## src/rtl/monitor_bateria_pkg.sv

```systemverilog
// Shared types and helpers for the battery monitor: level and warning FSM encodings.
package monitor_bateria_pkg;

  typedef enum logic [1:0] {
    CRITICO   = 2'd0,
    REGULAR   = 2'd1,
    ACEPTABLE = 2'd2,
    OPTIMO    = 2'd3
  } nivel_t;

  typedef enum logic {
    NORMAL      = 1'b0,
    ADVERTENCIA = 1'b1
  } estado_adv_t;

  // Bit order {optimo, aceptable, regular, critico}
  function automatic logic [3:0] nivel_a_onehot(nivel_t n);
    return 4'b0001 << n;
  endfunction

endpackage

```

## src/rtl/filtro_advertencia.sv

```systemverilog
// One channel's debounced, hysteretic low-charge warning FSM.
module filtro_advertencia
  import monitor_bateria_pkg::*;
#(
  parameter int CICLOS_FILTRO = 4
) (
  input  logic clk,
  input  logic rst_n,
  input  logic vld_p1,
  input  logic bajo_p1,
  input  logic alto_p1,
  output logic advertencia
);

  localparam int CW = $clog2(CICLOS_FILTRO + 1);

  estado_adv_t   estado;
  logic [CW-1:0] cnt;
  logic [CW-1:0] cnt_sig;
  logic          califica;
  logic          completo;

  function automatic logic [CW-1:0] inc_sat(logic [CW-1:0] c);
    return (c == CW'(CICLOS_FILTRO)) ? c : c + CW'(1);
  endfunction

  always_comb begin
    califica = (estado == NORMAL) ? bajo_p1 : alto_p1;
    cnt_sig  = inc_sat(cnt);
    completo = (cnt_sig == CW'(CICLOS_FILTRO));
  end

  // Stage 2: band readings fail both conditions, so they clear the count in either state
  always_ff @(posedge clk or negedge rst_n) begin
    if (!rst_n) begin
      estado      <= NORMAL;
      cnt         <= '0;
      advertencia <= 1'b0;
    end else if (vld_p1) begin
      if (!califica) begin
        cnt <= '0;
      end else if (completo) begin
        cnt         <= '0;
        estado      <= (estado == NORMAL) ? ADVERTENCIA : NORMAL;
        advertencia <= (estado == NORMAL);
      end else begin
        cnt <= cnt_sig;
      end
    end
  end

endmodule

```

## src/rtl/monitorizacion_baterias_n.sv

```systemverilog
// Registered battery monitor: per-channel warnings plus filtered four-level sum classification.
// Optional critical alarm enabled by defining ALARMA_CRITICA_EN.
module monitorizacion_baterias_n
  import monitor_bateria_pkg::*;
#(
  parameter int NUM_BAT          = 2,
  parameter int ANCHO_CARGA      = 4,
  parameter int UMBRAL_BAJO      = 3,
  parameter int HISTERESIS       = 2,
  parameter int CICLOS_FILTRO    = 4,
  parameter int UMBRAL_OPTIMO    = 24,
  parameter int UMBRAL_ACEPTABLE = 16,
  parameter int UMBRAL_REGULAR   = 8
) (
  input  logic                                         clk,
  input  logic                                         rst_n,
  input  logic                                         muestra_valida,
  input  logic [NUM_BAT*ANCHO_CARGA-1:0]               carga,
  output logic [NUM_BAT-1:0]                           advertencia_bateria,
  output logic                                         optimo,
  output logic                                         aceptable,
  output logic                                         regular,
  output logic                                         critico,
  output logic [ANCHO_CARGA+$clog2(NUM_BAT+1)-1:0]     carga_total,
`ifdef ALARMA_CRITICA_EN
  input  logic                                         borrar_alarma,
  output logic                                         alarma_critica,
`endif
  output logic                                         cambio_nivel
);

  localparam int W_SUMA = ANCHO_CARGA + $clog2(NUM_BAT + 1);
  localparam int CW     = $clog2(CICLOS_FILTRO + 1);

  logic [W_SUMA-1:0]      suma;
  logic [ANCHO_CARGA-1:0] lectura;
  logic [NUM_BAT-1:0]     bajo_c;
  logic [NUM_BAT-1:0]     alto_c;

  logic                   vld_p1;
  logic [NUM_BAT-1:0]     bajo_p1;
  logic [NUM_BAT-1:0]     alto_p1;
  nivel_t                 cand_p1;

  nivel_t                 nivel;
  nivel_t                 ultimo;
  logic [CW-1:0]          cnt_nivel;
  logic [CW-1:0]          cnt_nuevo;
  logic [3:0]             nivel_oh;
  logic                   salta;

  function automatic nivel_t clasificar(logic [W_SUMA-1:0] s);
    if (int'(s) >= UMBRAL_OPTIMO)         return OPTIMO;
    else if (int'(s) >= UMBRAL_ACEPTABLE) return ACEPTABLE;
    else if (int'(s) >= UMBRAL_REGULAR)   return REGULAR;
    else                                  return CRITICO;
  endfunction

  function automatic logic [CW-1:0] inc_sat(logic [CW-1:0] c);
    return (c == CW'(CICLOS_FILTRO)) ? c : c + CW'(1);
  endfunction

  always_comb begin
    suma    = '0;
    lectura = '0;
    bajo_c  = '0;
    alto_c  = '0;
    for (int i = 0; i < NUM_BAT; i++) begin
      lectura   = carga[i*ANCHO_CARGA +: ANCHO_CARGA];
      suma      = suma + W_SUMA'(lectura);
      bajo_c[i] = int'(lectura) < UMBRAL_BAJO;
      alto_c[i] = int'(lectura) >= UMBRAL_BAJO + HISTERESIS;
    end
  end

  // Stage 1: capture sum, compare flags and candidate level
  always_ff @(posedge clk or negedge rst_n) begin
    if (!rst_n) begin
      vld_p1      <= 1'b0;
      carga_total <= '0;
      bajo_p1     <= '0;
      alto_p1     <= '0;
      cand_p1     <= CRITICO;
    end else begin
      vld_p1 <= muestra_valida;
      if (muestra_valida) begin
        carga_total <= suma;
        bajo_p1     <= bajo_c;
        alto_p1     <= alto_c;
        cand_p1     <= clasificar(suma);
      end
    end
  end

  for (genvar g = 0; g < NUM_BAT; g++) begin : g_canal
    filtro_advertencia #(
      .CICLOS_FILTRO(CICLOS_FILTRO)
    ) u_filtro (
      .clk        (clk),
      .rst_n      (rst_n),
      .vld_p1     (vld_p1),
      .bajo_p1    (bajo_p1[g]),
      .alto_p1    (alto_p1[g]),
      .advertencia(advertencia_bateria[g])
    );
  end

  always_comb begin
    cnt_nuevo = (cand_p1 != ultimo) ? CW'(1) : inc_sat(cnt_nivel);
    salta     = vld_p1 && (cand_p1 != nivel) && (cnt_nuevo == CW'(CICLOS_FILTRO));
  end

  // Stage 2: level persistence filter; a jump may skip intermediate levels
  always_ff @(posedge clk or negedge rst_n) begin
    if (!rst_n) begin
      nivel        <= CRITICO;
      ultimo       <= CRITICO;
      cnt_nivel    <= '0;
      nivel_oh     <= 4'b0001;
      cambio_nivel <= 1'b0;
    end else begin
      cambio_nivel <= 1'b0;
      if (vld_p1) begin
        ultimo <= cand_p1;
        if (cand_p1 == nivel) begin
          cnt_nivel <= '0;
        end else if (salta) begin
          nivel        <= cand_p1;
          cnt_nivel    <= '0;
          nivel_oh     <= nivel_a_onehot(cand_p1);
          cambio_nivel <= 1'b1;
        end else begin
          cnt_nivel <= cnt_nuevo;
        end
      end
    end
  end

  assign {optimo, aceptable, regular, critico} = nivel_oh;

`ifdef ALARMA_CRITICA_EN
  // A fresh critical entry outranks a simultaneous clear request
  always_ff @(posedge clk or negedge rst_n) begin
    if (!rst_n) begin
      alarma_critica <= 1'b0;
    end else if (salta && (cand_p1 == CRITICO)) begin
      alarma_critica <= 1'b1;
    end else if (borrar_alarma) begin
      alarma_critica <= 1'b0;
    end
  end
`endif

endmodule

```

## config.mk

```make
export PLATFORM = asap7
export DESIGN_NAME = monitorizacion_baterias_n
export DESIGN_NICKNAME = d
export VERILOG_FILES = /design/src/rtl/monitor_bateria_pkg.sv /design/src/rtl/filtro_advertencia.sv /design/src/rtl/monitorizacion_baterias_n.sv
export SDC_FILE = /design/constraint.sdc
export NUM_CORES = 1
export LEC_CHECK = 0
export ABC_AREA = 1
export BUFFER_PORTS_ARGS = -buffer_cell BUFx2_ASAP7_75t_R
export CAP_MARGIN = 20
export CORE_ASPECT_RATIO = 1.1
export CORE_UTILIZATION = 31
export CORNER = TC
export DETAILED_ROUTE_END_ITERATION = 16
export PLACE_DENSITY = 0.5
export SLEW_MARGIN = 20
export SYNTH_ARGS = -nofsm -noshare
export SYNTH_HDL_FRONTEND = slang
export SYNTH_SLANG_ARGS = --single-unit
export TNS_END_PERCENT = 100
```

## constraint.sdc

```tcl
# times in ps, capacitances in fF
create_clock -name clk -period 330 [get_ports clk]
set_input_delay 33 -clock clk [delete_from_list [all_inputs] [get_ports clk]]
set_output_delay 33 -clock clk [all_outputs]
set_load 2 [all_outputs]
```

## asap7_excerpts/config.mk

```make
# Excerpt of asap7/config.mk
# The design's config.mk overrides what is set with ?=.
export DONT_USE_CELLS          = *x1p*_ASAP7* *xp*_ASAP7*
export DONT_USE_CELLS          += SDF* ICG*
export PLACE_DENSITY ?= 0.60
export MIN_ROUTING_LAYER       ?= M2
export MIN_CLK_ROUTING_LAYER   ?= M4
export MAX_ROUTING_LAYER       ?= M7
```

## asap7_excerpts/tech.lef

```lef
# Excerpt of asap7/lef/asap7_tech_1x_201209.lef
LAYER M2
  TYPE ROUTING ;
  DIRECTION HORIZONTAL ;
  WIDTH 0.018 ;
  PITCH 0.045 0.036 ;
END M2
LAYER M3
  TYPE ROUTING ;
  DIRECTION VERTICAL ;
  PITCH 0.036 ;
  WIDTH 0.018 ;
END M3
LAYER M4
  TYPE ROUTING ;
  DIRECTION HORIZONTAL ;
  PITCH 0.048 ;
  WIDTH 0.024 ;
END M4
LAYER M5
  TYPE ROUTING ;
  DIRECTION VERTICAL ;
  PITCH 0.048 ;
  WIDTH 0.024 ;
END M5
LAYER M6
  TYPE ROUTING ;
  DIRECTION HORIZONTAL ;
  PITCH 0.064 ;
  WIDTH 0.032 ;
END M6
LAYER M7
  TYPE ROUTING ;
  DIRECTION VERTICAL ;
  PITCH 0.064 ;
  WIDTH 0.032 ;
  TYPE ROUTING ;
  DIRECTION VERTICAL ;
END M7
# Excerpt of asap7/lef/asap7sc7p5t_28_R_1x_220121a.lef
SITE asap7sc7p5t
  CLASS CORE ;
  SIZE 0.054 BY 0.270 ;
END asap7sc7p5t
```

## asap7_excerpts/setRC.tcl

```tcl
# Excerpt of asap7/setRC.tcl
# kohm/um and fF/um, for estimates until the routed wires are extracted.
set_layer_rc -layer M2 -resistance 4.62311E-02 -capacitance 1.84542E-01
set_layer_rc -layer M3 -resistance 3.63251E-02 -capacitance 1.53955E-01
set_layer_rc -layer M4 -resistance 2.03083E-02 -capacitance 1.89434E-01
set_layer_rc -layer M5 -resistance 1.93005E-02 -capacitance 1.71593E-01
set_layer_rc -layer M6 -resistance 1.18619E-02 -capacitance 1.76146E-01
set_layer_rc -layer M7 -resistance 1.25311E-02 -capacitance 1.47030E-01
set_wire_rc -signal -resistance 3.23151E-02 -capacitance 1.73323E-01
set_wire_rc -clock -resistance 5.13971E-02 -capacitance 1.44549E-01
```

## asap7_excerpts/cells.lib

```liberty
/* Excerpt of the cell library that the flow read, with its values unchanged. Cells: for some kinds
   of gate, the type with the most total area after synthesis of the first run. Some cells of the
   worst setup path after layout of the first run are included. Delay tables are given for some arcs
   of that path, cut to the rows and columns near its slews and loads. Where several tables fit an
   arc's edges, the slowest sets its delay; tables that set no delay on this path are left out. The
   other tables are samples, cut to their first index points. Units and nominal conditions, the same
   in each file, are given once. Other cells, attributes and tables are omitted. */
/* asap7/lib/NLDM/asap7sc7p5t_AO_RVT_TT_nldm_211120.lib.gz */
library (asap7sc7p5t_AO_RVT_TT_nldm_211120) {
  delay_model : table_lookup;
  capacitive_load_unit (1,ff);
  leakage_power_unit : "1pW";
  time_unit : "1ps";
  voltage_unit : "1V";
  nom_temperature : 25;
  nom_voltage : 0.7;
  operating_conditions (PVT_0P7V_25C) {
    process : 1;
    temperature : 25;
    voltage : 0.7;
  }
  cell (AO21x1_ASAP7_75t_R) {
    area : 0.08748;
    leakage_power () {
      value : 121.333;
    }
    pin (Y) {
      direction : output;
      function : "(A1 * A2) + (B)";
      max_capacitance : 46.08;
    }
    pin (A1) {
      direction : input;
      capacitance : 0.556025;
      rise_capacitance : 0.556025;
      fall_capacitance : 0.547479;
    }
    pin (A2) {
      direction : input;
      capacitance : 0.57002;
      rise_capacitance : 0.57002;
      fall_capacitance : 0.56961;
    }
    pin (B) {
      direction : input;
      capacitance : 0.570737;
      rise_capacitance : 0.56451;
      fall_capacitance : 0.570737;
    }
  }
}
/* asap7/lib/NLDM/asap7sc7p5t_INVBUF_RVT_TT_nldm_220122.lib.gz */
library (asap7sc7p5t_INVBUF_RVT_TT_nldm_211120) {
  cell (INVx1_ASAP7_75t_R) {
    area : 0.04374;
    leakage_power () {
      value : 51.1588;
    }
    pin (Y) {
      direction : output;
      function : "!A";
      max_capacitance : 46.08;
    }
    pin (A) {
      direction : input;
      capacitance : 0.619928;
      rise_capacitance : 0.619928;
      fall_capacitance : 0.619647;
    }
  }
}
/* asap7/lib/NLDM/asap7sc7p5t_OA_RVT_TT_nldm_211120.lib.gz */
library (asap7sc7p5t_OA_RVT_TT_nldm_211120) {
  lu_table_template (delay_template_7x7_x1) {
    variable_1 : input_net_transition;
    variable_2 : total_output_net_capacitance;
  }
  cell (OAI21x1_ASAP7_75t_R) {
    area : 0.11664;
    pin (Y) {
      direction : output;
      function : "(!A1 * !A2) + (!B)";
      max_capacitance : 46.08;
      timing () {
        related_pin : "A1";
        timing_sense : negative_unate;
        timing_type : combinational;
        cell_fall (delay_template_7x7_x1) {
          index_1 ("40, 80");
          index_2 ("1.44, 2.88, 5.76");
          values ( \
            "16.0822, 21.3603, 30.4874", \
            "20.3794, 27.0943, 38.0057" \
          );
        }
      }
    }
    pin (A1) {
      direction : input;
      capacitance : 1.1124;
      rise_capacitance : 1.1124;
      fall_capacitance : 1.09705;
    }
    pin (A2) {
      direction : input;
      capacitance : 0.952497;
      rise_capacitance : 0.952497;
      fall_capacitance : 0.952422;
    }
    pin (B) {
      direction : input;
      capacitance : 1.25069;
      rise_capacitance : 1.24855;
      fall_capacitance : 1.25069;
    }
  }
}
/* asap7/lib/NLDM/asap7sc7p5t_SEQ_RVT_TT_nldm_220123.lib */
library (asap7sc7p5t_SEQ_RVT_TT_nldm_220123) {
  power_lut_template (passive_power_template_7x1) {
    variable_1 : input_transition_time;
  }
  cell (DFFASRHQNx1_ASAP7_75t_R) {
    area : 0.37908;
    leakage_power () {
      value : 288.555;
    }
    pin (QN) {
      direction : output;
      function : "IQN";
      max_capacitance : 46.08;
    }
    pin (CLK) {
      direction : input;
      capacitance : 0.462899;
      rise_capacitance : 0.462899;
      fall_capacitance : 0.461096;
      internal_power () {
        when : "(!D * !RESETN * !SETN * !QN)";
        rise_power (passive_power_template_7x1) {
          index_1 ("5, 10");
          values ( \
            "0.267014, 0.264108" \
          );
        }
      }
    }
    pin (D) {
      direction : input;
      capacitance : 0.561679;
      rise_capacitance : 0.561679;
      fall_capacitance : 0.558755;
    }
    pin (RESETN) {
      direction : input;
      capacitance : 0.73979;
      rise_capacitance : 0.73979;
      fall_capacitance : 0.737324;
    }
    pin (SETN) {
      direction : input;
      capacitance : 1.07945;
      rise_capacitance : 1.07724;
      fall_capacitance : 1.07945;
    }
    ff (IQN,IQNN) {
      clear : "!SETN";
      clocked_on : "CLK";
      next_state : "!D";
      preset : "!RESETN";
    }
  }
}
/* asap7/lib/NLDM/asap7sc7p5t_SIMPLE_RVT_TT_nldm_211120.lib.gz */
library (asap7sc7p5t_SIMPLE_RVT_TT_nldm_211120) {
  lu_table_template (delay_template_7x7_x1) {
    variable_1 : input_net_transition;
    variable_2 : total_output_net_capacitance;
  }
  cell (NAND2x2_ASAP7_75t_R) {
    area : 0.1458;
    pin (Y) {
      direction : output;
      function : "(!A) + (!B)";
      max_capacitance : 92.16;
      timing () {
        related_pin : "B";
        timing_sense : negative_unate;
        timing_type : combinational;
        cell_rise (delay_template_7x7_x1) {
          index_1 ("10, 20, 40");
          index_2 ("5.76, 11.52");
          values ( \
            "19.2224, 30.8196", \
            "22.8014, 34.3481", \
            "30.0821, 42.0118" \
          );
        }
      }
    }
    pin (A) {
      direction : input;
      capacitance : 1.92205;
      rise_capacitance : 1.92205;
      fall_capacitance : 1.84754;
    }
    pin (B) {
      direction : input;
      capacitance : 2.03952;
      rise_capacitance : 2.03814;
      fall_capacitance : 2.03952;
    }
  }
  cell (NOR2x1_ASAP7_75t_R) {
    area : 0.08748;
    leakage_power () {
      value : 82.0628;
    }
    pin (Y) {
      direction : output;
      function : "(!A * !B)";
      max_capacitance : 46.08;
    }
    pin (A) {
      direction : input;
      capacitance : 1.00136;
      rise_capacitance : 0.963743;
      fall_capacitance : 1.00136;
    }
    pin (B) {
      direction : input;
      capacitance : 1.01718;
      rise_capacitance : 1.01718;
      fall_capacitance : 1.01471;
    }
  }
  cell (NOR2x2_ASAP7_75t_R) {
    area : 0.1458;
    pin (Y) {
      direction : output;
      function : "(!A * !B)";
      max_capacitance : 92.16;
      timing () {
        related_pin : "B";
        timing_sense : negative_unate;
        timing_type : combinational;
        cell_fall (delay_template_7x7_x1) {
          index_1 ("20, 40, 80, 160");
          index_2 ("2.88, 5.76");
          values ( \
            "14.945, 20.0166", \
            "19.7415, 26.3428", \
            "26.1443, 35.2838", \
            "35.0518, 47.4939" \
          );
        }
      }
    }
    pin (A) {
      direction : input;
      capacitance : 1.93079;
      rise_capacitance : 1.86264;
      fall_capacitance : 1.93079;
    }
    pin (B) {
      direction : input;
      capacitance : 2.05083;
      rise_capacitance : 2.05083;
      fall_capacitance : 2.04352;
    }
  }
  cell (XNOR2x1_ASAP7_75t_R) {
    area : 0.17496;
    pin (Y) {
      direction : output;
      function : "(A * B) + (!A * !B)";
      max_capacitance : 46.08;
      timing () {
        related_pin : "B";
        timing_sense : positive_unate;
        timing_type : combinational;
        when : "A";
        cell_fall (delay_template_7x7_x1) {
          index_1 ("40, 80, 160");
          index_2 ("1.44, 2.88, 5.76");
          values ( \
            "30.9651, 35.5032, 43.9435", \
            "39.0664, 43.6352, 52.0927", \
            "50.1134, 54.8961, 63.4127" \
          );
        }
      }
    }
    pin (A) {
      direction : input;
      capacitance : 1.51956;
      rise_capacitance : 1.48636;
      fall_capacitance : 1.51956;
    }
    pin (B) {
      direction : input;
      capacitance : 1.51635;
      rise_capacitance : 1.50544;
      fall_capacitance : 1.51635;
    }
  }
}
```

# Cells and area after synthesis of the first run, for the excerpt's cell types
[synth_cell_usage] cell="DFFASRHQNx1" count=30 total_area_um2=11.372
[synth_cell_usage] cell="NOR2x1" count=21 total_area_um2=1.837
[synth_cell_usage] cell="INVx1" count=34 total_area_um2=1.487
[synth_cell_usage] cell="AO21x1" count=15 total_area_um2=1.312
[synth_cell_usage] cell="NAND2x2" count=9 total_area_um2=1.312
[synth_cell_usage] cell="OAI21x1" count=9 total_area_um2=1.050
[synth_cell_usage] cell="XNOR2x1" count=2 total_area_um2=0.350
[synth_cell_usage] cell="NOR2x2" count=2 total_area_um2=0.292
[synth_cell_usage] cell="other types (20)" count=63 total_area_um2=7.567
[synth_cell_usage] cell="all cells" count=185 total_area_um2=26.579

# Cell delays on the worst setup path of the routed design of the first run
# Loads are pin plus wire capacitance. Wire resistance can move a delay away from a plain table lookup.
[layout_path_start] kind="reg-to-reg" launch_clk_at_ps=48.4
[layout_path_arcs] cell="DFFASRHQNx1" arc="CLK->QN" edge_in_out="rise->fall" input_wire_delay_ps=0.0 in_slew_ps=26.8 fanout=7 load_fF=7.37 arc_delay_ps=93.5
[layout_path_arcs] cell="XNOR2x1" arc="B->Y" edge_in_out="fall->fall" input_wire_delay_ps=0.5 in_slew_ps=69.1 fanout=1 load_fF=2.08 arc_delay_ps=38.8
[layout_path_arcs] cell="NAND2x2" arc="B->Y" edge_in_out="fall->rise" input_wire_delay_ps=0.1 in_slew_ps=28.2 fanout=5 load_fF=10.69 arc_delay_ps=35.1
[layout_path_arcs] cell="NOR2x2" arc="B->Y" edge_in_out="rise->fall" input_wire_delay_ps=1.4 in_slew_ps=57.3 fanout=2 load_fF=3.47 arc_delay_ps=24.0
[layout_path_arcs] cell="NAND2x2" arc="B->Y" edge_in_out="fall->rise" input_wire_delay_ps=0.2 in_slew_ps=26.0 fanout=7 load_fF=8.55 arc_delay_ps=29.9
[layout_path_arcs] cell="OAI21x1" arc="A1->Y" edge_in_out="rise->fall" input_wire_delay_ps=1.2 in_slew_ps=47.1 fanout=1 load_fF=1.96 arc_delay_ps=18.8
[layout_path_arcs] cell="NAND2x2" arc="A->Y" edge_in_out="fall->rise" input_wire_delay_ps=0.2 in_slew_ps=22.2 fanout=1 load_fF=0.85 arc_delay_ps=15.0
[layout_path_end] t_arrival_ps=307.1 required_ps=361.8 slack_ps=54.6

==> insert_results.sql, run 1 <==
INSERT INTO impl_metrics (metric_group, metric, value, unit) VALUES
('cts', 'cts_htree_levels', '2', ''),
('power', 'power.ir.vdd_worst', '0.00143', 'V'),
('route', 'routed-via-count', '1571', ''),
('sta', 'timing.final.crit_share', '0.834', ''),
('route', 'final_wirelength', '399', 'microns'),
('logic_synthesis', 'synth_top_flop_cell', 'DFFASRHQNx1_ASAP7_75t_R', ''),
('worst_setup_path', 'master_of_the_slowest_instance_on_the_critical_path', 'DFFASRHQNx1_ASAP7_75t_R', ''),
('sta', 'max_slew.worst_pin.slew', '136', 'ps'),
('power', 'cellPowerDensity', '8810', 'nW/um^2'),
('logic_synthesis', 'netlist_instances', '185', ''),
('worst_setup_path', 'crit_required', '362', 'ps'),
('worst_setup_path', 'worst-path-buf-inv', '0', ''),
('logic_synthesis', 'ys_top_cells_by_area', 'DFFASRHQNx1_ASAP7_75t_R 43%, NOR2x1_ASAP7_75t_R 6.9%, INVx1_ASAP7_75t_R 5.6%, AO21x1_ASAP7_75t_R 4.9%, NAND2x2_ASAP7_75t_R 4.9%', ''),
('cts', 'cts.sinks', '30', ''),
('logic_synthesis', 'syn-mean-instance-area', '0.144', 'sq um'),
('route', 'routed_wire_length_per_instance', '1.30', 'microns'),
('worst_setup_path', 'critPathArrivalTime', '307', 'ps'),
('logic_synthesis', 'yosysUniqueCellTypes', '28', ''),
('floorplanning', 'die_w', '10.8', 'microns'),
('floorplanning', 'initial_utilization', '0.320', ''),
('worst_setup_path', 'worstSetupStartpointType', 'flop', ''),
('cells_and_area', 'post-route-util', '0.380', ''),
('sta', 'finalSetupViolations', '0', ''),
('sta', 'fin_tns_setup', '0', 'ps'),
('sta', 'timing.final.crit_period', '275', 'ps'),
('power', 'pwr-share-clk', '0.213', ''),
('global_routing', 'first_global_vias', '1547', ''),
('global_routing', 'grt.overflow.total', '0', ''),
('power', 'p_leak', '19.5', 'nW'),
('power', 'p_sw', '0.109', 'mW'),
('logic_synthesis', 'ys_ff_latch', '30', ''),
('sta', 'timing.final.max_slew_violations', '0', ''),
('sta', 'final.setup.worst_slack', '54.6', 'ps'),
('logic_synthesis', 'ys_warn_count', '1', ''),
('floorplanning', 'placement_rows', '35', ''),
('global_routing', 'grt_max_degree', '31', ''),
('worst_setup_path', 'worst_path_largest_cell_delay', '93', 'ps'),
('logic_synthesis', 'synth-seq-area-share', '0.428', ''),
('cts', 'cts_tree', 'built', ''),
('logic_synthesis', 'synth_top_area_frac', '0.428', ''),
('worst_setup_path', 'worstSetupPathDepth', '6', ''),
('route', 'detail_route.first_pass.iterations', '2', ''),
('status', 'run_status', 'completed', ''),
('worst_setup_path', 'critical_path.most_common_cell', 'NAND2x2_ASAP7_75t_R', ''),
('flow_run', 'max_cap_viol_count', '0', ''),
('placed_design', 'post-place-cells', '301', ''),
('route', 'drc_errors', '0', ''),
('floorplanning', 'die_height', '11.7', 'microns'),
('route', 'drt_first_iter_violations', '22', ''),
('placed_design', 'detailed_placer_s_ending_hpwl', '319', 'microns'),
('route', 'via_per_inst', '5.10', ''),
('logic_synthesis', 'async_reset_ff_frac', '1.00', ''),
('cells_and_area', 'layout-drive-gt1-share', '0.277', ''),
('sta', 'grt_setup_unrepaired', 'false', ''),
('worst_setup_path', 'setup.worst_path.end_class', 'flop', ''),
('power', 'p_sw_frac', '0.393', ''),
('cts', 'clkLatencyLatePin', '49', 'ps'),
('cts', 'clk_transition_reported_paths', '27', 'ps'),
('global_routing', 'grt_first_pass_wirelength', '674', 'microns'),
('power', 'sequentialPowerShare', '0.412', ''),
('placed_design', 'quantity_of_i_o_buffers_inserted_on_ports', '22', ''),
('worst_setup_path', 'rr_worst_depth', '6', ''),
('floorplanning', 'coreArea', '83.2', 'sq um'),
('logic_synthesis', 'yosysTopAreaCell', 'DFFASRHQNx1_ASAP7_75t_R', ''),
('cts', 'cts.root.buffer_cell', 'BUFx2_ASAP7_75t_R', ''),
('sta', 'report.final.hold_viol_count', '0', ''),
('cells_and_area', 'final_nets', '252', ''),
('worst_setup_path', 'critPathTopFamily', 'simple AND/OR/NAND/NOR gates', ''),
('global_routing', 'grt_util_overall', '0.0418', ''),
('worst_setup_path', 'cp_cell_sequence', 'XNOR2x1, NAND2x2, NOR2x2, NAND2x2, OAI21x1, NAND2x2', ''),
('sta', 'fmax', '3.63', 'GHz');
==> state kept, by name (all words and copies together) (netlist names) <==
register / count
alto_p1: 2
bajo_p1: 2
cambio_nivel: 1
carga_total: 5
cnt_nivel: 3
g_canal.u_filtro.cnt: 6
g_canal.u_filtro.estado: 2
nivel: 2
nivel_oh: 4
ultimo: 2
vld_p1: 1
==> path summary, 6_finish.rpt <==
kind	startpoint	to	slack, ps
hold reg to reg	alto_p1[0]	alto_p1[0]	56
setup / recovery	carga_total[3]	nivel[0]	55
min in group clk	carga[6]	alto_p1[1]	5
setup reg to reg	carga_total[3]	nivel[0]	55
hold / removal	rst_n	nivel_oh[3]	1
max in group asynchronous	rst_n	nivel_oh[0]	268
==> per-stage QoR <==
stage	hold WS [ps]	power, mW	instance area, sq um
2_1_floorplan	6.33	0.209	27.8
3_3_place_gp	52.5	0.223	31.0
3_5_place_dp	52.2	0.223	31.0
4_1_cts	3.03	0.282	31.6
5_1_grt	3.07	0.291	31.6
6_report	1.34	0.279	31.6
==> logic make-up after synthesis <==
| family | share of synthesized area |
|---|---|
| other | 0.00329 |
| XOR/XNOR | 0.0554 |
| adder cells (fa/ha/maj) | 0.0154 |
| AND/OR/NAND/NOR | 0.251 |
| AO/OA/AOI/OAI | 0.165 |
| buffers and inverters | 0.0828 |
| flip-flops | 0.428 |
==> cells in the final DEF (no fill, tap or decap) <==
| master | n |
|---|---|
| INVx1_ASAP7_75t_R | 34 |
| DFFASRHQNx1_ASAP7_75t_R | 30 |
| TIEHIx1_ASAP7_75t_R | 30 |
| BUFx2_ASAP7_75t_R | 28 |
| NOR2x1_ASAP7_75t_R | 21 |
| AO21x1_ASAP7_75t_R | 15 |
| OAI21x1_ASAP7_75t_R | 9 |
| NAND2x2_ASAP7_75t_R | 9 |
| AND2x2_ASAP7_75t_R | 7 |
| OA21x2_ASAP7_75t_R | 7 |
| XOR2x2_ASAP7_75t_R | 7 |
| NAND3x1_ASAP7_75t_R | 6 |
| NAND2x1_ASAP7_75t_R | 6 |
| AOI21x1_ASAP7_75t_R | 4 |
| AND3x1_ASAP7_75t_R | 4 |
| OAI22x1_ASAP7_75t_R | 3 |
| XNOR2x1_ASAP7_75t_R | 2 |
| NOR2x2_ASAP7_75t_R | 2 |
| NOR3x2_ASAP7_75t_R | 2 |
| FAx1_ASAP7_75t_R | 2 |
| BUFx3_ASAP7_75t_R | 2 |
| INVx2_ASAP7_75t_R | 1 |
| AO22x1_ASAP7_75t_R | 1 |
| AND4x1_ASAP7_75t_R | 1 |
| OR3x1_ASAP7_75t_R | 1 |
| AO32x1_ASAP7_75t_R | 1 |
| AOI22x1_ASAP7_75t_R | 1 |
| TIELOx1_ASAP7_75t_R | 1 |
| BUFx8_ASAP7_75t_R | 1 |
==> layout make-up <==
type	count	area (sq um)
Timing Repair Buffer	25	1.85
Fill cell	455	51.6
Multi-Input combinational cell	111	12.9
Clock buffer	6	0.539
Sequential cell	30	11.4
Inverter	35	1.55
Tap cell	70	2.04
Tie cell	31	1.36
==> power groups by stage <==
| stage | combinational (mW) | clock, mW | sequential (mW) |
|---|---|---|---|
| 6_report | 0.104 | 0.0593 | 0.115 |
| 5_1_grt | 0.110 | 0.0644 | 0.116 |
| 4_1_cts | 0.106 | 0.0614 | 0.115 |
| 3_5_place_dp | 0.105 | 0 | 0.118 |
| 3_3_place_gp | 0.105 | 0 | 0.118 |
| 2_1_floorplan | 0.0954 | 0 | 0.114 |
==> metal layers <==
layer | routed length (microns) | vias to the layer above | GRT usage
M1 | - | 639 | -
M5 | 10 | 0 | 0.0148
M7 | 0 | - | 0
M2 | 167 | 880 | 0.0904
M4 | 29 | 11 | 0.0211
M6 | 0 | 0 | 0
M3 | 192 | 41 | 0.0797
==> repair_timing <==
item | in CTS | in global routing
hold endpoints to repair | 1 | 0
hold buffers | 1 | 0
gates resized for setup | 0 | 0
(Power assumes the default switching activity.)
==> run 2: changes to the inputs <==
- PLACE_DENSITY: 0.5 -> 0.51
- clock period: 330 -> 250 ps (I/O delays scaled with it)
==> insert_results.sql, run 2 (synthesis gave the netlist of run 1 again) <==
INSERT INTO impl_metrics (metric_group, metric, value, unit) VALUES
('flow_run', 'max_cap_viol_count', '0', ''),
('worst_setup_path', 'critical_path.most_common_cell', 'NAND2x2_ASAP7_75t_R', ''),
('placed_design', 'quantity_of_i_o_buffers_inserted_on_ports', '22', ''),
('worst_setup_path', 'worstSetupStartpointType', 'flop', ''),
('floorplanning', 'placement_rows', '35', ''),
('placed_design', 'detailed_placer_s_ending_hpwl', '320', 'microns'),
('worst_setup_path', 'critPathTopFamily', 'simple AND/OR/NAND/NOR gates', ''),
('worst_setup_path', 'crit_required', '283', 'ps'),
('placed_design', 'pre_cts_ws', '2.32', 'ps'),
('global_routing', 'grt_util_overall', '0.0438', ''),
('worst_setup_path', 'start_to_end_type_of_the_worst_setup_path', 'reg -> reg', ''),
('sta', 'finalSetupViolations', '0', ''),
('floorplanning', 'boundaryPins', '24', ''),
('cells_and_area', 'largest_register_ffs', '6', ''),
('route', 'route.antenna.remaining_nets', '0', ''),
('cells_and_area', 'finish.cell_count_without_fillers', '326', ''),
('cells_and_area', 'num-fill-cells', '428', ''),
('route', 'routed-via-count', '1623', ''),
('sta', 'timing.final.max_slew_violations', '0', ''),
('worst_setup_path', 'worst_path_largest_cell_delay', '69', 'ps'),
('sta', 'grt_setup_unrepaired', 'true', ''),
('cts', 'clk_transition_reported_paths', '31', 'ps'),
('route', 'detail_route.first_pass.iterations', '3', ''),
('route', 'routed_wire_length_per_instance', '1.24', 'microns'),
('sta', 'max-slew-margin-rel', '0.787', ''),
('sta', 'fmax', '4.14', 'GHz'),
('cts', 'cts_tree', 'built', ''),
('global_routing', 'grt_first_pass_wirelength', '709', 'microns'),
('cells_and_area', 'final_cell_mix', '34 x BUFx2_ASAP7_75t_R, 32 x INVx1_ASAP7_75t_R, 30 x DFFASRHQNx1_ASAP7_75t_R, 30 x TIEHIx1_ASAP7_75t_R, 20 x NOR2x1_ASAP7_75t_R', ''),
('worst_setup_path', 'setup.worst_path.end_class', 'flop', ''),
('sta', 'max_slew.worst_pin.slew', '68.2', 'ps'),
('cts', 'cts.sinks', '30', ''),
('cells_and_area', 'area_delta_synth_final', '25.8', '%'),
('route', 'via_per_inst', '4.98', ''),
('worst_setup_path', 'worst-path-buf-inv', '0', ''),
('route', 'final_wirelength', '405', 'microns'),
('floorplanning', 'initial_utilization', '0.320', ''),
('power', 'p_leak', '21.9', 'nW'),
('cts', 'clock_buffers_created_by_tritoncts', '5', ''),
('placed_design', 'post-place-cells', '307', ''),
('global_routing', 'first_global_vias', '1605', ''),
('worst_setup_path', 'cp_max_fanout', '7', ''),
('sta', 'clock-skew-final', '4.79', 'ps'),
('global_routing', 'grt_max_degree', '17', ''),
('route', 'drt_first_iter_violations', '36', ''),
('sta', 'timing.final.crit_share', '0.966', ''),
('cells_and_area', 'final_nets', '268', ''),
('min_path', 'min-delay-path-class', 'in -> async', ''),
('sta', 'final.setup.worst_slack', '8.47', 'ps'),
('floorplanning', 'die_w', '10.8', 'microns'),
('cells_and_area', 'antenna_cells_inserted', '0', ''),
('global_routing', 'grt.overflow.total', '0', ''),
('sta', 'report.final.hold_viol_count', '0', ''),
('worst_setup_path', 'critPathArrivalTime', '275', 'ps'),
('cts', 'clkLatencyLatePin', '51', 'ps'),
('power', 'cellPowerDensity', '12300', 'nW/um^2'),
('floorplanning', 'die_height', '11.7', 'microns'),
('power', 'power.ir.vdd_worst', '0.00229', 'V'),
('placed_design', 'gpl.final_weighted_congestion', '0.561', ''),
('cells_and_area', 'register_name_with_the_most_flops', 'g_canal.u_filtro.cnt', ''),
('floorplanning', 'die-area', '127', 'sq um'),
('floorplanning', 'coreArea', '83.2', 'sq um'),
('status', 'run_status', 'completed', ''),
('worst_setup_path', 'cp_cell_sequence', 'NOR2x1, XOR2x2, NOR2x2, NAND2x2, OAI21x1, NAND2x2', ''),
('cells_and_area', 'layout-drive-gt1-share', '0.340', ''),
('cts', 'cts.root.buffer_cell', 'BUFx2_ASAP7_75t_R', ''),
('cts', 'cts_htree_levels', '2', ''),
('route', 'drc_errors', '0', ''),
('cells_and_area', 'mostFrequentLayoutCell', 'BUFx2_ASAP7_75t_R', ''),
('worst_setup_path', 'master_of_the_slowest_instance_on_the_critical_path', 'DFFASRHQNx1_ASAP7_75t_R', ''),
('cts', 'cts.path.max_buffers', '2', ''),
('cells_and_area', 'largest_registers', 'g_canal.u_filtro.cnt x6, carga_total x5, nivel_oh x4', ''),
('sta', 'timing.final.crit_period', '242', 'ps');
-- run 2: final cells by class --
cell class	instances	area, sq um	area share
clock buffers	7	0.744	0.0222
clock inverters	1	0.0875	0.00262
inverters	35	1.57	0.0471
multi-input cells	111	13.0	0.388
flip-flops and latches	30	11.4	0.340
well taps	70	2.04	0.0611
tie cells	31	1.36	0.0406
repair buffers	41	3.28	0.0981
-- run 2: worst paths after layout --
kind	from	end	slack, ps	depth (start not counted)
setup / recovery	cnt_nivel[0]	nivel[1]	8	6
hold / removal	rst_n	carga_total[3]	4	3
setup reg to reg	cnt_nivel[0]	nivel[1]	8	6
hold reg to reg	carga_total[0]	carga_total[0]	56	1
max in group asynchronous	rst_n	nivel_oh[0]	198	3
min in group clk	carga[4]	bajo_p1[1]	8	3
-- run 2: stage by stage --
stage	hold slack (ps)	utilization	setup TNS, ps	power, mW	instance area, sq um
5_1_grt	2.62	0.402	-1.79	0.430	33.4
2_1_floorplan	-1.67	-	0	0.276	27.8
6_report	4.48	0.402	0	0.412	33.4
3_5_place_dp	35.3	0.380	0	0.302	31.6
3_3_place_gp	35.1	0.380	0	0.302	31.6
4_1_cts	4.00	0.397	0	0.409	33.0
-- run 2: what timing repair did --
action | in CTS | in global routing
setup buffers | 1 | 3
pin swaps | 0 | 5
endpoints found under the setup margin | 5 | 8
hold buffers | 7 | 0
gates resized for setup | 0 | 3
hold endpoints to repair | 17 | 0
-- run 2: per-layer routing --
| layer | vias up | share of wire | wire [microns] | GRT usage |
|---|---|---|---|---|
| M6 | 0 | 0 | 0 | 0 |
| M2 | 882 | 0.40 | 164 | 0.0962 |
| M5 | 0 | 0.022 | 9 | 0.0138 |
| M4 | 11 | 0.079 | 32 | 0.0191 |
| M3 | 56 | 0.49 | 199 | 0.0858 |
| M1 | 674 | - | - | - |
| M7 | - | 0 | 0 | 0 |
-- run 2: report_power, final --
group	internal [mW]	switching, mW	leakage [nW]
Combinational	0.0765	0.0835	16.2
Clock	0.0522	0.0512	0.989
Sequential	0.128	0.0213	4.72
Total	0.256	0.156	21.9
-- run 2: tightest hold or removal path, stage by stage --
cell and delay (ps):
BUFx2_ASAP7_75t_R 13, BUFx2_ASAP7_75t_R 19, BUFx3_ASAP7_75t_R 33
==> run 3: changes to the inputs <==
- CTS_BUF_LIST: not set -> BUFx4_ASAP7_75t_R
- RECOVER_POWER: not set -> 100
==> insert_results.sql, run 3 (synthesis gave the netlist of run 1 again) <==
INSERT INTO impl_metrics (metric_group, metric, value, unit) VALUES
('status', 'run_status', 'completed', ''),
('sta', 'report.final.hold_viol_count', '0', ''),
('cells_and_area', 'num-fill-cells', '430', ''),
('sta', 'hold_ws', '1.35', 'ps'),
('sta', 'fin_tns_setup', '0', 'ps'),
('min_path', 'min-delay-path-class', 'in -> reg', ''),
('worst_setup_path', 'cp_max_fanout', '7', ''),
('sta', 'max-slew-margin-rel', '0.764', ''),
('route', 'detail_route.first_pass.iterations', '3', ''),
('cts', 'cts_tree', 'built', ''),
('cts', 'clock_buffers_created_by_tritoncts', '5', ''),
('cts', 'cts.root.buffer_cell', 'BUFx4_ASAP7_75t_R', ''),
('cells_and_area', 'largest_register_ffs', '6', ''),
('worst_setup_path', 'rr_worst_depth', '6', ''),
('route', 'drt_first_iter_violations', '53', ''),
('worst_setup_path', 'critPathLaunch', 'cnt_nivel[0]', ''),
('cts', 'clkLatencyLatePin', '54', 'ps'),
('worst_setup_path', 'start_to_end_type_of_the_worst_setup_path', 'reg -> reg', ''),
('route', 'final_wirelength', '406', 'microns'),
('power', 'sequentialPowerShare', '0.374', ''),
('route', 'm4_length', '27', 'microns'),
('cells_and_area', 'final_cell_mix', '33 x INVx1_ASAP7_75t_R, 32 x BUFx2_ASAP7_75t_R, 30 x DFFASRHQNx1_ASAP7_75t_R, 30 x TIEHIx1_ASAP7_75t_R, 20 x NOR2x1_ASAP7_75t_R', ''),
('cells_and_area', 'mostFrequentLayoutCell', 'INVx1_ASAP7_75t_R', ''),
('sta', 'timing.final.crit_share', '0.957', ''),
('global_routing', 'grt_util_overall', '0.0437', ''),
('worst_setup_path', 'crit_required', '287', 'ps'),
('route', 'wirelength_m2', '170', 'microns'),
('route', 'm3_wirelength', '198', 'microns'),
('route', 'route.antenna.remaining_nets', '0', ''),
('placed_design', 'post-place-cells', '307', ''),
('power', 'power.ir.vdd_worst', '0.00275', 'V'),
('cells_and_area', 'post-route-util', '0.397', ''),
('cells_and_area', 'finish.cell_count_without_fillers', '324', ''),
('power', 'p_sw_frac', '0.393', ''),
('cells_and_area', 'area_delta_synth_final', '24.2', '%'),
('worst_setup_path', 'crit_path_end', 'nivel[1]', ''),
('cells_and_area', 'largest_registers', 'g_canal.u_filtro.cnt x6, carga_total x5, nivel_oh x4', ''),
('cells_and_area', 'final_nets', '266', ''),
('floorplanning', 'die-area', '127', 'sq um'),
('global_routing', 'first_global_vias', '1593', ''),
('worst_setup_path', 'reg2reg_slack', '11', 'ps'),
('route', 'route.top_layer_used', 'M5', ''),
('floorplanning', 'die_height', '11.7', 'microns'),
('sta', 'timing.final.max_slew_violations', '0', ''),
('flow_run', 'max_cap_viol_count', '0', ''),
('power', 'cellPowerDensity', '12100', 'nW/um^2'),
('sta', 'finalSetupViolations', '0', ''),
('global_routing', 'grt_first_pass_wirelength', '705', 'microns'),
('sta', 'grt_setup_unrepaired', 'false', ''),
('global_routing', 'grt.overflow.total', '0', ''),
('worst_setup_path', 'setup.worst_path.end_class', 'flop', ''),
('worst_setup_path', 'r2r_start', 'cnt_nivel[0]', ''),
('sta', 'clock-skew-final', '3.14', 'ps'),
('worst_setup_path', 'critPathArrivalTime', '276', 'ps'),
('sta', 'timing.final.crit_period', '239', 'ps'),
('power', 'p_sw', '0.157', 'mW'),
('cts', 'cts_htree_levels', '2', ''),
('worst_setup_path', 'worstSetupStartpointType', 'flop', ''),
('floorplanning', 'initial_utilization', '0.320', ''),
('cells_and_area', 'layout-drive-gt1-share', '0.331', ''),
('route', 'routed-via-count', '1614', ''),
('cells_and_area', 'antenna_cells_inserted', '0', ''),
('floorplanning', 'coreArea', '83.2', 'sq um'),
('placed_design', 'quantity_of_i_o_buffers_inserted_on_ports', '22', ''),
('global_routing', 'grt_max_degree', '17', ''),
('cts', 'clk_transition_reported_paths', '21', 'ps'),
('power', 'cell_internal_pwr', '0.242', 'mW'),
('sta', 'fmax', '4.18', 'GHz'),
('route', 'drc_errors', '0', ''),
('floorplanning', 'placement_rows', '35', ''),
('route', 'via_per_inst', '4.98', ''),
('worst_setup_path', 'r2r-end', 'nivel[1]', ''),
('power', 'pwr-share-clk', '0.232', ''),
('route', 'routed_wire_length_per_instance', '1.25', 'microns'),
('power', 'p_leak', '21.3', 'nW'),
('floorplanning', 'boundaryPins', '24', ''),
('cts', 'cts.sinks', '30', ''),
('power', 'power.combinational.fraction', '0.394', ''),
('floorplanning', 'die_w', '10.8', 'microns'),
('placed_design', 'detailed_placer_s_ending_hpwl', '320', 'microns'),
('sta', 'max_slew.worst_pin.slew', '75.5', 'ps'),
('cells_and_area', 'register_name_with_the_most_flops', 'g_canal.u_filtro.cnt', ''),
('cts', 'cts.path.max_buffers', '2', ''),
('placed_design', 'gpl.final_weighted_congestion', '0.561', '');
[run 3: cell types whose count changed in the layout (fill, tap and decap cells not counted)]
cell | before | now
BUFx10_ASAP7_75t_R | 1 | 0
BUFx2_ASAP7_75t_R | 34 | 32
BUFx8_ASAP7_75t_R | 1 | 0
INVx2_ASAP7_75t_R | 3 | 4
INVx1_ASAP7_75t_R | 32 | 33
BUFx6f_ASAP7_75t_R | 2 | 1
BUFx4_ASAP7_75t_R | 0 | 5
BUFx3_ASAP7_75t_R | 10 | 6
[run 3: cell type report]
| cell class | instances | area, sq um | share of cell area |
|---|---|---|---|
| Multi-Input combinational cell | 111 | 13.0 | 0.393 |
| Timing Repair Buffer | 39 | 3.00 | 0.0909 |
| Sequential cell | 30 | 11.4 | 0.344 |
| Clock buffer | 5 | 0.510 | 0.0155 |
| Clock inverter | 3 | 0.204 | 0.00618 |
| Tap cell | 70 | 2.04 | 0.0618 |
| Tie cell | 31 | 1.36 | 0.0411 |
| Inverter | 35 | 1.56 | 0.0472 |
[run 3: per-stage QoR]
step	area, sq um	setup slack, ps	power [mW]
finish	33.0	10.9	0.399
global route	33.0	1.67	0.416
CTS	32.7	1.61	0.396
detailed placement	31.6	2.32	0.302
global placement	31.6	2.53	0.302
floorplan	27.8	9.61	0.276
[run 3: worst max-delay path: stages (launching register included)]
cell and delay (ps):
DFFASRHQNx1_ASAP7_75t_R 67, NOR2x1_ASAP7_75t_R 26, XOR2x2_ASAP7_75t_R 46, NOR2x2_ASAP7_75t_R 18, NAND2x2_ASAP7_75t_R 28, OAI21x1_ASAP7_75t_R 19, NAND2x2_ASAP7_75t_R 15
[run 3: how the worst min path moves through the flow]
stage / from / end / slack [ps] / cells past startpoint
after CTS: muestra_valida / vld_p1 / 0.8 / 2
after detailed placement: rst_n / nivel_oh[3] / 35 / 1
after global placement: rst_n / cambio_nivel / 35 / 1
final: muestra_valida / vld_p1 / 1 / 2
after global routing: muestra_valida / vld_p1 / -0.7 / 2
after floorplan: rst_n / nivel_oh[0] / -2 / 0
[run 3: what timing repair did]
item	4_1_cts	5_1_grt
gates resized for setup	0	3
hold buffers	6	0
hold endpoints to repair	17	0
setup endpoints to repair	0	8
setup buffers	0	3
[run 3: power by group through the flow]
stage | Clock (mW) | Combinational (mW) | Sequential (mW)
after floorplan | 0 | 0.126 | 0.150
after global placement | 0 | 0.149 | 0.153
after detailed placement | 0 | 0.149 | 0.153
after CTS | 0.0954 | 0.151 | 0.150
after global routing | 0.0997 | 0.165 | 0.151
final | 0.0923 | 0.157 | 0.149
[run 3: metal layers]
layer  track usage  vias up
M2          0.0958      888
M6               0        0
M7               0        -
M3          0.0853       46
M4          0.0191       10
M1               -      670
M5          0.0138        0
